File: src/rtl/aes_pkg.sv
// Shared AES types, FSM encoding and GF(2^8) helpers (poly 0x11B) for the
// inverse MixColumns / AddRoundKey datapath.
package aes_pkg;

    typedef logic [127:0] state_t;
    typedef logic [31:0]  col_t;
    typedef logic [7:0]   byte_t;

    typedef enum logic [1:0] {
        IDLE    = 2'd0,
        COMPUTE = 2'd1,
        DONE    = 2'd2
    } fsm_t;

    function automatic byte_t xtime(input byte_t b);
        return {b[6:0], 1'b0} ^ (b[7] ? 8'h1b : 8'h00);
    endfunction

    // Higher multiples are built from the x2/x4/x8 ladder of xtime.
    function automatic byte_t gmul9(input byte_t b);
        byte_t x2, x4, x8;
        x2 = xtime(b);
        x4 = xtime(x2);
        x8 = xtime(x4);
        return x8 ^ b;
    endfunction

    function automatic byte_t gmul11(input byte_t b);
        byte_t x2, x4, x8;
        x2 = xtime(b);
        x4 = xtime(x2);
        x8 = xtime(x4);
        return x8 ^ x2 ^ b;
    endfunction

    function automatic byte_t gmul13(input byte_t b);
        byte_t x2, x4, x8;
        x2 = xtime(b);
        x4 = xtime(x2);
        x8 = xtime(x4);
        return x8 ^ x4 ^ b;
    endfunction

    function automatic byte_t gmul14(input byte_t b);
        byte_t x2, x4, x8;
        x2 = xtime(b);
        x4 = xtime(x2);
        x8 = xtime(x4);
        return x8 ^ x4 ^ x2;
    endfunction

    function automatic int get_byte_hi(input int k);
        return 127 - 8 * k;
    endfunction

    function automatic int get_byte_lo(input int k);
        return 120 - 8 * k;
    endfunction

endpackage

File: src/rtl/aes_inv_mix_add_inv_mix_column.sv
// Combinational InvMixColumns on one 32-bit column; a0 is the most
// significant byte.
module inv_mix_column
    import aes_pkg::*;
(
    input  col_t col_in,
    output col_t col_out
);

    byte_t a0, a1, a2, a3;
    byte_t b0, b1, b2, b3;

    always_comb begin
        a0 = col_in[31:24];
        a1 = col_in[23:16];
        a2 = col_in[15:8];
        a3 = col_in[7:0];

        b0 = gmul14(a0) ^ gmul11(a1) ^ gmul13(a2) ^ gmul9(a3);
        b1 = gmul9(a0)  ^ gmul14(a1) ^ gmul11(a2) ^ gmul13(a3);
        b2 = gmul13(a0) ^ gmul9(a1)  ^ gmul14(a2) ^ gmul11(a3);
        b3 = gmul11(a0) ^ gmul13(a1) ^ gmul9(a2)  ^ gmul14(a3);

        col_out = {b0, b1, b2, b3};
    end

endmodule

File: src/rtl/aes_inv_mix_add.sv
// AddRoundKey followed by InvMixColumns, one column per cycle by default.
// Define AES_INV_MIX_PARALLEL_EN to transform all four columns in one cycle.
module aes_inv_mix_add
    import aes_pkg::*;
#(
    parameter int NUM_COLS = 4
) (
    input  logic         clk,
    input  logic         rst_n,
    input  logic         in_valid,
    output logic         in_ready,
    input  logic [127:0] state_in,
    input  logic [127:0] round_key,
    input  logic         last_round,
    output logic         out_valid,
    input  logic         out_ready,
    output logic [127:0] data_out
);

    fsm_t   state_q;
    fsm_t   state_d;
    state_t work;

`ifdef AES_INV_MIX_PARALLEL_EN
    state_t mixed_all;

    for (genvar gc = 0; gc < NUM_COLS; gc++) begin : g_cols
        inv_mix_column u_col (
            .col_in  (work[get_byte_hi(4 * gc) -: 32]),
            .col_out (mixed_all[get_byte_hi(4 * gc) -: 32])
        );
    end
`else
    localparam int CNT_W = $clog2(NUM_COLS);
    localparam logic [CNT_W-1:0] LAST_COL = CNT_W'(NUM_COLS - 1);

    logic [CNT_W-1:0] col_cnt;
    col_t             cur_col;
    col_t             mixed_col;

    always_comb begin
        cur_col = '0;
        for (int c = 0; c < NUM_COLS; c++) begin
            if (col_cnt == CNT_W'(c)) begin
                cur_col = work[get_byte_hi(4 * c) -: 32];
            end
        end
    end

    inv_mix_column u_col (
        .col_in  (cur_col),
        .col_out (mixed_col)
    );
`endif

    always_ff @(posedge clk or negedge rst_n) begin
        if (!rst_n) begin
            state_q <= IDLE;
        end else begin
            state_q <= state_d;
        end
    end

    always_comb begin
        state_d = state_q;
        case (state_q)
            IDLE: begin
                if (in_valid) begin
                    state_d = last_round ? DONE : COMPUTE;
                end
            end
            COMPUTE: begin
`ifdef AES_INV_MIX_PARALLEL_EN
                state_d = DONE;
`else
                if (col_cnt == LAST_COL) begin
                    state_d = DONE;
                end
`endif
            end
            DONE: begin
                if (out_ready) begin
                    state_d = IDLE;
                end
            end
            default: state_d = IDLE;
        endcase
    end

    // The work register holds key-mixed state and is transformed in place.
    always_ff @(posedge clk or negedge rst_n) begin
        if (!rst_n) begin
            work <= '0;
`ifndef AES_INV_MIX_PARALLEL_EN
            col_cnt <= '0;
`endif
        end else begin
            case (state_q)
                IDLE: begin
                    if (in_valid) begin
                        work <= state_in ^ round_key;
                    end
`ifndef AES_INV_MIX_PARALLEL_EN
                    col_cnt <= '0;
`endif
                end
                COMPUTE: begin
`ifdef AES_INV_MIX_PARALLEL_EN
                    work <= mixed_all;
`else
                    for (int c = 0; c < NUM_COLS; c++) begin
                        if (col_cnt == CNT_W'(c)) begin
                            work[get_byte_hi(4 * c) -: 32] <= mixed_col;
                        end
                    end
                    col_cnt <= (col_cnt == LAST_COL) ? '0 : col_cnt + 1'b1;
`endif
                end
                default: begin
                end
            endcase
        end
    end

    // Ready is masked by reset so nothing is offered while rst_n is low.
    assign in_ready  = rst_n && (state_q == IDLE);
    assign out_valid = (state_q == DONE);
    assign data_out  = out_valid ? work : '0;

endmodule

File: config.mk
export PLATFORM = ihp-sg13g2
export DESIGN_NAME = aes_inv_mix_add
export DESIGN_NICKNAME = d
export VERILOG_FILES = /design/src/rtl/aes_pkg.sv /design/src/rtl/aes_inv_mix_add_inv_mix_column.sv /design/src/rtl/aes_inv_mix_add.sv
export SDC_FILE = /design/constraint.sdc
export NUM_CORES = 1
export LEC_CHECK = 0
export ABC_AREA = 1
export BUFFER_PORTS_ARGS = -buffer_cell sg13g2_buf_2
export CAP_MARGIN = 10
export CORE_UTILIZATION = 55
export CTS_BUF_LIST = sg13g2_buf_4
export CTS_CLUSTER_SIZE = 6
export DETAILED_ROUTE_END_ITERATION = 7
export HOLD_SLACK_MARGIN = 0.03
export PLACE_DENSITY_LB_ADDON = 0.05
export SYNTH_ARGS = -nofsm -noshare
export SYNTH_HDL_FRONTEND = slang
export SYNTH_SLANG_ARGS = --single-unit
export TNS_END_PERCENT = 50
File: constraint.sdc
create_clock -name clk -period 2.2 [get_ports clk]
set_input_delay 0.44 -clock clk [delete_from_list [all_inputs] [get_ports clk]]
set_output_delay 0.44 -clock clk [all_outputs]
set_load 0.005 [all_outputs]
## Word-level counts from Yosys, hierarchy flattened

Cells that the tools add are included.

| cells by class | value |
|---|---|
| equality and inequality tests | 11 |
| mux-type cells | 30 |
| $add $sub $neg | 1 |
| reductions and logical operators | 9 |
| bitwise logic cells | 49 |

Operators with widths:

| cell | count |
|---|---|
| bitwise XOR 8 bit | 47 |
| two-way mux 128 bit | 2 |
| two-way mux 32 bit | 8 |
| case mux 128 bit (2 select lines) | 1 |
| bitwise XOR 128 bit | 1 |
| two-way mux 5 bit | 12 |
| AND reduction 3 bit | 5 |
| two-way mux 2 bit | 5 |
| inequality test 2 bit, second input constant | 5 |
| bitwise XOR 8 x 5 -> 8 bit | 1 |
| equality test 2 bit, second input constant | 3 |
| case mux 2 bit (3 select lines) | 1 |
| equality test 2 x 1 -> 1 bit, second input constant | 2 |
| zero test 2 bit | 2 |
| case mux 2 bit (2 select lines) | 1 |
| adder 2 x 1 -> 2 bit, second input constant | 1 |
| inequality test 2 x 1 -> 1 bit, second input constant | 1 |
| nonzero test 2 bit | 1 |
| logical AND 1 bit | 1 |

| storage, ports and cells | value |
|---|---|
| logic and storage cells | 106 |
| bits of input ports | 261 |
| bits in registers | 132 |

## Logic depth before layout (Yosys ltp)

Gate-level depths: netlist of run 1.

| depth | value |
|---|---|
| depth after elaboration | 18 |
| gate-level depth with buffers | 24 |
| gate-level depth less buffers | 19 |

## Modules after synthesis

Synthesis of run 1 repeated with hierarchy kept, for this count alone.

| unflattened totals | value |
|---|---|
| cell total of the unflattened synthesis | 1638 |
| area total of the unflattened synthesis | 22118.8 sq um |

Modules (own cells, without submodules):

| module | area each (sq um) | sequential area each (sq um) | cells each | times used |
|---|---|---|---|---|
| aes_inv_mix_add | 17624.6 | 6466.5 | 1275 | 1 |
| inv_mix_column | 4494.3 | 0.0 | 363 | 1 |

## Least setup slack after synthesis of run 1

No wires, ideal clock.

| path | value |
|---|---|
| path kind | reg2reg |
| from | register col_cnt[0] |
| to | register work[12] |
| clock period less this slack | 1.862 ns |
| path slack | 0.338 ns |
| required time | 2.078 ns |
| data arrival time | 1.740 ns |
| cell stages (with the launch flop) | 19 |
| cells stage by stage | dfrbpq_1 buf_16 nor2_2 buf_8 buf_16 buf_16 buf_16 nand2_2 o21ai_1 nor2_2 xnor2_1 xnor2_1 xnor2_1 nand3_1 nand2_1 nand2b_2 nand3_1 buf_4 a21oi_2 |

| between the ends | value |
|---|---|
| longest elaborated chain between the ends | 16 |

Ends and longest elaborated chain:

| element | line | text |
|---|---|---|
| start, declared | aes_inv_mix_add.sv:37 | `logic [CNT_W-1:0] col_cnt;` |
| start signal, assigned | aes_inv_mix_add.sv:116 | `col_cnt <= (col_cnt == LAST_COL) ? '0 : col_cnt + 1'b1;` |
| zero test 2 bit | aes_inv_mix_add.sv:44 | `if (col_cnt == CNT_W'(c)) begin` |
| two-way mux 32 bit (4 in series) | aes_inv_mix_add.sv:44 |  |
| bitwise XOR 8 bit | aes_pkg.sv:16 | `return {b[6:0], 1'b0} ^ (b[7] ? 8'h1b : 8'h00);` |
| two-way mux 5 bit or bitwise XOR 8 bit (tied branches) | aes_pkg.sv:16 |  |
| bitwise XOR 8 bit or two-way mux 5 bit (tied branches) | aes_pkg.sv:16 |  |
| bitwise XOR 8 bit | aes_pkg.sv:16 |  |
| bitwise XOR 8 bit (2 in series) | aes_pkg.sv:41 | `return x8 ^ x4 ^ b;` |
| bitwise XOR 8 bit (3 in series) | aes_inv_mix_add_inv_mix_column.sv:21 | `b2 = gmul13(a0) ^ gmul9(a1) ^ gmul14(a2) ^ gmul11(a3);` |
| two-way mux 32 bit | aes_inv_mix_add.sv:112 | `if (col_cnt == CNT_W'(c)) begin` |
| case mux 128 bit (2 select lines) | aes_inv_mix_add.sv:98 | `case (state_q)` |
| end signal, assigned | aes_inv_mix_add.sv:101 | `work <= state_in ^ round_key;` |
| end signal, assigned by index | aes_inv_mix_add.sv:113 | `work[get_byte_hi(4 * c) -: 32] <= mixed_col;` |
| end, declared | aes_inv_mix_add.sv:22 | `state_t work;` |

Several ways; a longest one is shown, not always the timed one. The select of a mux whose other input is x is not followed.
A chain may end at the register's enable or synchronous reset.

## Worst setup path in the final report of run 1

| path | value |
|---|---|
| from | register col_cnt[1] |
| to | register work[43] |

| between the ends | value |
|---|---|
| longest elaborated chain between the ends | 16 |

Ends and longest elaborated chain:

| element | line |
|---|---|
| zero test 2 bit | aes_inv_mix_add.sv:44 |
| two-way mux 32 bit (4 in series) | aes_inv_mix_add.sv:44 |
| two-way mux 5 bit or bitwise XOR 8 bit (tied branches) | aes_pkg.sv:16 |
| bitwise XOR 8 bit | aes_pkg.sv:16 |
| bitwise XOR 8 bit or two-way mux 5 bit (tied branches) | aes_pkg.sv:16 |
| bitwise XOR 8 bit | aes_pkg.sv:16 |
| bitwise XOR 8 bit (2 in series) | aes_pkg.sv:41 |
| bitwise XOR 8 bit (3 in series) | aes_inv_mix_add_inv_mix_column.sv:21 |
| two-way mux 32 bit | aes_inv_mix_add.sv:112 |
| case mux 128 bit (2 select lines) | aes_inv_mix_add.sv:98 |

Several ways; a longest one is shown, not always the timed one. The select of a mux whose other input is x is not followed.

==> metrics.md, run 1 <==
| Metric | Value |
|---|---|
| Peak Freq | `around 450 MHz` |
| Global-route usage over all layers | `between 15 and 20%` |
| Yosys cell types | `27` |
| Crit start category | `flip-flop` |
| Max clock buf depth | `3` |
| Max_cap viols | `0` |
| Syn Nets | `between 2k and 2.5k` |
| Mapped Avg Cell Area | `12.46 sq um` |
| Post-CTS Hold Fix Bufs | `0` |
| Clock slew at reported path FFs | `~0.05 ns` |
| Overflow after GRT | `0` |
| Pins over their fanout limit | `1` |
| YS warnings | `1` |
| RSZ-0062 raised after global routing | `yes` |
| WL Metal4 | `between 5000 and 6000 um` |
| Vias in the first global route | `13.90k` |
| Skew final | `between 0.015 and 0.02 ns` |
| Core area | `roughly 40000 sq um` |
| Initial antenna violation count | `0` |
| Slew @ Worst Pin | `roughly 0.39 ns` |
| Slew Limit Fails | `0` |
| Top cell type's share of synthesized area | `approximately 29%` |
| DP HPWL | `approximately 59000 um` |
| Final Hold Fails | `0` |
| CTS buffer count | `between 40 and 50` |
| Global-route wire length before repair | `101200 um` |
| RR Startpoint | `col_cnt[1]$_DFFE_PN0P_` |
| Minimum clock period | `about 2.2 ns` |
| CP Launch Point | `col_cnt[1]$_DFFE_PN0P_` |
| Post-route DRC | `0` |
| Fin nets | `about 2.7k` |
| # diodes | `0` |
| Clock sinks | `around 130` |
| Worst EP arrival | `~2.5 ns` |
| 1st-iter DRT viols | `between 900 and 1k` |
| Status | `complete, but fails checks` |
| Metal3 Wirelength | `approximately 32000 um` |
| CP Class | `flip-flop to flip-flop` |
| Worst path required time | `roughly 2.5 ns` |
| # Taps | `0` |
| Routability-driven placement congestion ratio | `0.6056` |
| IO Pins | `slightly below 400` |
| Clk root buf | `buf_4` |
| Routed wire length | `between 70000 and 80000 um` |
| Die X | `between 200 and 250 um` |
| Final worst slack | `-0.004051 ns` |
| Area grow syn2layout | `27.15%` |
| Pin count of the biggest net entering global routing | `17` |
| CTS tree | `done` |
| Site Rows | `between 50 and 60` |
| H-tree levels | `5` |
| Crit share post-route | `100.2%` |
| Sequential cell area fraction in the yosys report | `between 20 and 30%` |
| Top Layer Used | `Metal5` |
| Die Y | `about 240 um` |
| Clock Latency Late Sink | `0.40 ns` |
| Post-synth top area cell | `dfrbpq_1` |
| WL/cell | `about 30 um` |
| Crit path capture type | `flip-flop` |
| Port bufs | `390` |
| Drt via density | `5.988` |
| Antenna-violating nets left | `0` |
| Setup Viol. Count Final | `1` |
| Finished Cell Area | `between 20000 and 30000 sq um` |
| TritonRoute pass-1 iters | `5` |
| Placed Area | `between 20000 and 30000 sq um` |
| Post-Syn Area | `approximately 22000 sq um` |
| Yosys reg bits | `roughly 130` |
| Ratio of cells with drive above 1 in the final layout | `~28%` |
| WL Metal2 | `between 30000 and 40000 um` |
| HP Start | `last_round` |
| Failing checks | `max-fanout violations, negative setup slack` |
| Top post-synthesis cells by area | `dfrbpq_1, xnor2_1, xor2_1, nand2_1, nor2_1` |
| Normalized max-slew margin | `a little over four fifths` |
| Initial Util | `a little under three fifths` |
| Via count | `approximately 15k` |
| DIE AREA | `55920 sq um` |
| Hold Crit Class | `input port to flip-flop` |
| Mapped Cells | `between 1.5k and 2k` |
| Critical Path Fanout Max | `7` |
-- sequential cells by signal (all words and copies together) (netlist names) --
| signal | flops |
|---|---|
| work | 128 |
| col_cnt | 2 |
| state_q | 2 |
-- layout make-up --
class,instances,area [sq um]
Multi-Input combinational cell,1346,13470
Fill cell,2025,11140
Timing Repair Buffer,728,6708
Sequential cell,132,6470
Inverter,179,1003
Clock buffer,49,711.2
Clock inverter,4,21.77
-- cells in the final DEF, fill, tap and decap left out, types with 2 or more instances in the layout --
master	instances
nor2_2	32
nand3_1	108
dfrbpq_2	2
a22oi_1	89
inv_2	6
nor2_1	219
nor3_1	5
buf_1	234
buf_8	30
nand2b_1	33
a21oi_1	177
inv_1	175
nand2_2	86
o21ai_1	39
nand2_1	232
dfrbpq_1	130
buf_4	66
a21oi_2	5
nand2b_2	2
buf_2	447
xnor2_1	160
xor2_1	145
nor2b_1	12
-- critical path: stages, from the launching register on --
cell and delay (ns):
dfrbpq_2 0.24, buf_2 0.10, nand2_2 0.07, buf_8 0.09
buf_1 0.12, o21ai_1 0.09, nor2_2 0.19, xnor2_1 0.17
buf_2 0.15, xnor2_1 0.12, nand2_1 0.11, nand2_1 0.09
nand3_1 0.12, nand3_1 0.07, nand3_1 0.12, buf_2 0.14
a21oi_1 0.08
-- synthesized netlist by cell type --
cell type / n
nand2_1: 287
nor2_1: 235
a21oi_1: 178
inv_1: 174
xnor2_1: 160
xor2_1: 145
dfrbpq_1: 132
nand3_1: 108
a22oi_1: 89
buf_1: 78
o21ai_1: 39
nand2b_1: 33
nand2_2: 31
buf_2: 22
nor2_2: 16
buf_4: 15
nor2b_1: 12
buf_8: 11
buf_16: 9
nor3_1: 5
a21oi_2: 4
inv_2: 3
nand2b_2: 2
and3_1: 1
inv_4: 1
inv_8: 1
nand3b_1: 1
-- timing repair --
| item | 4_1_cts | 5_1_grt |
|---|---|---|
| pin swaps | 12 | 72 |
| resized for setup | 19 | 120 |
| endpoints found under the setup margin | 71 | 180 |
| cloned | 0 | 0 |
| setup buffers | 17 | 75 |
-- stage by stage --
stage	setup WS, ns	setup TNS [ns]	std cells	util, %	hold WS (ns)
5_1_grt	-0.08455	-1.966	2438	71.81	0.2178
4_1_cts	-0.003168	-0.003168	2364	69.07	0.2170
6_report	-0.004051	-0.004051	2438	71.81	0.2476
3_5_place_dp	-0.1717	-3.788	2294	66.55	0.3007
3_3_place_gp	-0.1123	-1.291	2294	66.55	0.2994
2_1_floorplan	0.3383	0	1792	-	0.2814
-- path summary, 6_finish.rpt --
kind / to / slack, ns / cells after the start
min in group asynchronous: work[30]$_DFFE_PN0P_ / 0.48 / 2
hold reg to reg: work[35]$_DFFE_PN0P_ / 0.32 / 2
setup / recovery: work[43]$_DFFE_PN0P_ / -0.004 / 16
hold / removal: state_q[1]$_DFFE_PN0P_ / 0.25 / 3
max in group asynchronous: work[52]$_DFFE_PN0P_ / 1.02 / 4
setup reg to reg: work[43]$_DFFE_PN0P_ / -0.004 / 16
-- per-layer routing --
layer | track usage [%] | vias to the layer above
Metal1 | - | 7059
Metal2 | 37.97 | 6830
Metal3 | 26.30 | 688
Metal4 | 1.279 | 22
Metal5 | 0 | -
-- kinds of logic after synthesis --
logic type | synth area share (%)
buf+inv | 11.87
simple gates | 25.93
flops | 28.97
xor+xnor | 19.83
compound gates | 13.40
Power of run 1 is left out: the tool's default activity adds up to more than one toggle a clock period on the data nets, which glitch-free logic cannot reach.
==> run 2, diff against run 1 <==
--- a/config.mk
+++ b/config.mk
@@ -6,14 +6,15 @@
 export NUM_CORES = 1
 export LEC_CHECK = 0
 export ABC_AREA = 1
-export BUFFER_PORTS_ARGS = -buffer_cell sg13g2_buf_2
 export CAP_MARGIN = 10
 export CORE_UTILIZATION = 55
 export CTS_BUF_LIST = sg13g2_buf_4
 export CTS_CLUSTER_SIZE = 6
 export DETAILED_ROUTE_END_ITERATION = 7
+export DONT_BUFFER_PORTS = 1
 export HOLD_SLACK_MARGIN = 0.03
-export PLACE_DENSITY_LB_ADDON = 0.05
+export PLACE_DENSITY = 0.71
+export SKIP_CTS_REPAIR_TIMING = 1
 export SYNTH_ARGS = -nofsm -noshare
 export SYNTH_HDL_FRONTEND = slang
 export SYNTH_SLANG_ARGS = --single-unit
==> metrics.md, run 2 (synthesis gave the netlist of run 1 again) <==
| Metric | Value |
|---|---|
| Status | `complete, but fails checks` |
| Failing checks | `max-fanout violations` |
| Peak Freq | `468.9 MHz` |
| Core area | `just under 40000 sq um` |
| Overflow after GRT | `0` |
| Antenna-violating nets left | `0` |
| Placed Area | `23390 sq um` |
| TritonRoute pass-1 iters | `5` |
| H-tree levels | `5` |
| Setup tns final | `0 ns` |
| Global-route usage over all layers | `between 10% and 20%` |
| Critical Path Fanout Max | `7` |
| Crit share post-route | `between 90% and 100%` |
| Normalized max-slew margin | `between 70% and 80%` |
| WL/cell | `31.66 um` |
| Pin count of the biggest net entering global routing | `between 100 and 150` |
| DP HPWL | `between 50000 and 60000 um` |
| Clock slew at reported path FFs | `around 0.05 ns` |
| Max clock buf depth | `3` |
| Finished Cell Area | `roughly 25000 sq um` |
| CTS buffer count | `slightly below 50` |
| Worst path required time | `roughly 2.5 ns` |
| RSZ-0062 raised after global routing | `yes` |
| # Taps | `0` |
| Final Hold Fails | `0` |
| Setup Viol. Count Final | `0` |
| Metal3 Wirelength | `approximately 30000 um` |
| WL Metal2 | `~32000 um` |
| Drt via density | `6.272` |
| Pre-CTS setup slack | `-0.2068 ns` |
| Initial antenna violation count | `0` |
| Slew @ Worst Pin | `roughly 0.53 ns` |
| DIE AREA | `~56000 sq um` |
| Max_cap viols | `0` |
| Initial Util | `56.48%` |
| Fin nets | `roughly 2.3k` |
| Clock sinks | `approximately 130` |
| Vias in the first global route | `12.49k` |
| Crit path capture type | `flip-flop` |
| Skew final | `roughly 0.021 ns` |
| Minimum clock period | `approximately 2.1 ns` |
| Slew Limit Fails | `0` |
| Clk root buf | `buf_4` |
| CP Class | `flip-flop to flip-flop` |
| Pins over their fanout limit | `1` |
| WL Metal4 | `between 4000 and 5000 um` |
| Post-route DRC | `0` |
| Top flop regs | `work (128), col_cnt (2), state_q (2)` |
| Biggest register | `work` |
| Port bufs | `0` |
| Final worst slack | `between 0.06 and 0.07 ns` |
| # diodes | `0` |
| Global-route wire length before repair | `approximately 93000 um` |
| 1st-iter DRT viols | `slightly below 900` |
| Hold Crit Class | `input port to asynchronous set/reset pin` |
| CTS tree | `done` |
| Die X | `~240 um` |
| Die Y | `roughly 240 um` |
| Clock Latency Late Sink | `roughly 0.41 ns` |
| Most common cell after layout, fill and taps aside | `nand2_1` |
| Ratio of cells with drive above 1 in the final layout | `13.18%` |
| Routability-driven placement congestion ratio | `just over 0.6` |
| Top Layer Used | `Metal5` |
| Routed wire length | `65570 um` |
| Worst EP arrival | `~2.4 ns` |
| IO Pins | `just under 400` |
| Via count | `around 13k` |
| Max reg flops | `roughly 130` |
| Site Rows | `52` |
| Area grow syn2layout | `11.91%` |
| Crit start category | `flip-flop` |
| Commonest cells after routing, fill and taps aside | `nand2_1, buf_1, nor2_1` |
==> run 2: cell count changes in the layout (fill, tap and decap cells not counted), moves of 5 or more <==
cell and change:
buf_4 +19, nand2_2 -20, nand2_1 +20, buf_1 +16, buf_2 -397, buf_8 -5
==> run 2: metal layers <==
metal	vias to the layer above	track usage, %
Metal3	550	24.79
Metal4	4	0.9459
Metal5	-	0
Metal1	6312	-
Metal2	6123	34.28
==> run 2: worst paths after layout <==
| check | start | end | slack (ns) | depth (start not counted) |
|---|---|---|---|---|
| max | col_cnt[0]$_DFFE_PN0P_ | work[91]$_DFFE_PN0P_ | 0.07 | 22 |
| min | rst_n | work[112]$_DFFE_PN0P_ | 0.16 | 0 |
| max reg2reg | col_cnt[0]$_DFFE_PN0P_ | work[91]$_DFFE_PN0P_ | 0.07 | 22 |
| min reg2reg | work[35]$_DFFE_PN0P_ | work[35]$_DFFE_PN0P_ | 0.32 | 2 |
| max in group asynchronous | rst_n | work[12]$_DFFE_PN0P_ | 1.96 | 0 |
| min in group clk | last_round | state_q[1]$_DFFE_PN0P_ | 0.17 | 2 |
==> run 2: area by class of cell <==
| class | instances | area [sq um] |
|---|---|---|
| Clock buffer | 49 | 711.2 |
| Clock inverter | 4 | 21.77 |
| Fill cell | 2119 | 14550 |
| Inverter | 179 | 1007 |
| Multi-Input combinational cell | 1346 | 13400 |
| Sequential cell | 132 | 6468 |
| Timing Repair Buffer | 361 | 3380 |
==> run 2: through the flow <==
stage                     hold slack, ns  cells  util [%]
after detailed placement          0.2971   1968     59.18
after floorplan                   0.2814   1792         -
after CTS                         0.1486   2021     61.03
after global routing              0.1275   2071     63.20
after global placement            0.2999   1968     59.18
final                             0.1615   2071     63.20
==> run 2: critical path, cell delays in order (launching register included) <==
cell      delay, ns
dfrbpq_2       0.22
inv_8          0.04
nor2_1         0.04
buf_2          0.15
nand2_1        0.05
nand2_1        0.09
nor2_1         0.20
nand2_2        0.11
buf_2          0.10
nand3_1        0.07
nand2_2        0.09
buf_1          0.09
nand2_1        0.05
nand2_2        0.09
nand2_2        0.05
nand2_2        0.05
buf_1          0.08
nand2_1        0.05
nand2_1        0.06
nand2_1        0.05
nand3_1        0.11
buf_4          0.12
a21oi_1        0.07
Power of run 2 is left out for the same reason.
==> run 3, diff against run 2 <==
--- a/config.mk
+++ b/config.mk
@@ -7,13 +7,13 @@
 export LEC_CHECK = 0
 export ABC_AREA = 1
 export CAP_MARGIN = 10
-export CORE_UTILIZATION = 55
+export CORE_UTILIZATION = 48
 export CTS_BUF_LIST = sg13g2_buf_4
 export CTS_CLUSTER_SIZE = 6
 export DETAILED_ROUTE_END_ITERATION = 7
 export DONT_BUFFER_PORTS = 1
 export HOLD_SLACK_MARGIN = 0.03
-export PLACE_DENSITY = 0.71
+export SETUP_SLACK_MARGIN = 0.5
 export SKIP_CTS_REPAIR_TIMING = 1
 export SYNTH_ARGS = -nofsm -noshare
 export SYNTH_HDL_FRONTEND = slang
==> metrics.md, run 3 (synthesis gave the netlist of run 1 again) <==
| Metric | Value |
|---|---|
| Status | `complete, but fails checks` |
| Failing checks | `max-fanout violations` |
| Port bufs | `0` |
| Hold WS | `0.1757 ns` |
| Setup Viol. Count Final | `0` |
| Max reg flops | `approximately 130` |
| IO Pins | `391` |
| Minimum clock period | `approximately 2.1 ns` |
| DP HPWL | `54990 um` |
| Commonest cells after routing, fill and taps aside | `buf_1, nand2_1, nor2_1` |
| Core area | `around 46000 sq um` |
| CP max stage cell | `dfrbpq_2` |
| # diodes | `0` |
| Normalized max-slew margin | `83.49%` |
| Worst EP arrival | `roughly 2.4 ns` |
| Pins over their fanout limit | `1` |
| Critical Path, Cell by Cell | `buf_2, nand2_2, buf_8, buf_1, o21ai_1, nor2_2, inv_1, nand3_1, nand2_2, buf_1, nand2_1, nand2_2, xor2_1, nand2_2, nand3_1, nand3_1, buf_4, a21oi_1` |
| Hold Crit Class | `input port to asynchronous set/reset pin` |
| Final Non-Filler Cells | `2058` |
| Most common cell after layout, fill and taps aside | `buf_1` |
| Antenna-violating nets left | `0` |
| Slew @ Worst Pin | `0.4140 ns` |
| Final Hold Fails | `0` |
| Pin count of the biggest net entering global routing | `134` |
| Clock slew at reported path FFs | `around 0.04 ns` |
| DIE AREA | `~63000 sq um` |
| Max_cap viols | `0` |
| Global-route usage over all layers | `a little over an eighth` |
| # Taps | `0` |
| CP most frequent cell | `nand2_2` |
| WL/cell | `33.36 um` |
| Peak Freq | `around 470 MHz` |
| Initial Util | `between 40% and 50%` |
| Routed wire length | `approximately 69000 um` |
| Max clock buf depth | `3` |
| Global-route wire length before repair | `~95000 um` |
| Ratio of cells with drive above 1 in the final layout | `a little over a fifth` |
| TritonRoute pass-1 iters | `5` |
| Fillcell total | `around 2.6k` |
| Critical Path Fanout Max | `8` |
| Site Rows | `56` |
| Top flop regs | `work (128), col_cnt (2), state_q (2)` |
| Biggest register | `work` |
| WL Metal4 | `between 3000 and 4000 um` |
| CTS tree | `done` |
| 1st-iter DRT viols | `1013` |
| Worst path required time | `~2.5 ns` |
| CP Class | `flip-flop to flip-flop` |
| Metal3 Wirelength | `about 31000 um` |
| Die Y | `~250 um` |
| Crit start category | `flip-flop` |
| Crit-path max cell delay | `0.27 ns` |
| Slew Limit Fails | `0` |
| Drt via density | `~6.4` |
| Vias in the first global route | `about 12k` |
| Via count | `13.08k` |
| Routability-driven placement congestion ratio | `~0.64` |
| Clock sinks | `132` |
| H-tree levels | `5` |
| WL Metal2 | `between 30000 and 40000 um` |
| Post-route DRC | `0` |
| Crit path capture type | `flip-flop` |
| Overflow after GRT | `0` |
| Clock Latency Late Sink | `approximately 0.4 ns` |
| CTS buffer count | `49` |
| Die X | `250.7 um` |
| Fin nets | `about 2.3k` |
| Clk root buf | `buf_4` |
| Initial antenna violation count | `0` |
| Placed Cells | `1868` |
| Skew final | `between 0.015 and 0.02 ns` |
| Crit share post-route | `between 90% and 100%` |
| RSZ-0062 raised after global routing | `yes` |
| Top Layer Used | `Metal5` |
| Area grow syn2layout | `16.44%` |
[run 3: changes by cell type in the layout (fill, tap and decap cells not counted), sizes merged]
cell	change
buf	-13
[run 3: area by class of cell]
| type | instances | area [sq um] | area share (%) |
|---|---|---|---|
| multi-input combinational | 1346 | 13990 | 53.82 |
| sequential | 132 | 6472 | 24.90 |
| timing repair buffer | 348 | 3774 | 14.52 |
| inverter | 179 | 1027 | 3.950 |
| clock buffer | 49 | 711.2 | 2.736 |
| clock inverter | 4 | 21.77 | 0.08375 |
[run 3: routing by layer]
| layer | global-route usage (%) | up-vias |
|---|---|---|
| Metal5 | 0 | - |
| Metal4 | 0.4215 | 22 |
| Metal2 | 31.10 | 6238 |
| Metal3 | 23.01 | 542 |
| Metal1 | - | 6280 |
[run 3: path summary, 6_finish.rpt]
kind / from / cells past startpoint / slack [ns] / endpoint
max: col_cnt[1]$_DFFE_PN0P_ / 18 / 0.05 / work[59]$_DFFE_PN0P_
min: rst_n / 0 / 0.18 / work[113]$_DFFE_PN0P_
max reg2reg: col_cnt[1]$_DFFE_PN0P_ / 18 / 0.05 / work[59]$_DFFE_PN0P_
min reg2reg: work[52]$_DFFE_PN0P_ / 2 / 0.32 / work[52]$_DFFE_PN0P_
max in group asynchronous: rst_n / 0 / 1.93 / work[13]$_DFFE_PN0P_
min in group clk: out_ready / 2 / 0.20 / state_q[1]$_DFFE_PN0P_
[run 3: critical path: cells and delay by family (launching register included)]
| family | cells | cell delay [ns] |
|---|---|---|
| AOI/OAI and AO/OA | 2 | 0.19 |
| buffers and inverters | 6 | 0.60 |
| DFF | 1 | 0.27 |
| xor gates and xnor gates | 1 | 0.14 |
| and+or+nand+nor | 9 | 0.81 |
[run 3: through the flow]
step / worst slack, ns / area [sq um] / TNS (ns) / util [%]
6_report: 0.05361 / 26000 / 0 / 57.11
5_1_grt: -0.05014 / 26000 / -0.2221 / 57.11
4_1_cts: -0.1839 / 23200 / -3.593 / 50.96
3_5_place_dp: -0.1464 / 22460 / -2.448 / 49.35
3_3_place_gp: -0.1123 / 22460 / -1.100 / 49.35
2_1_floorplan: 0.3696 / 22440 / 0 / -
Power of run 3 is left out for the same reason.
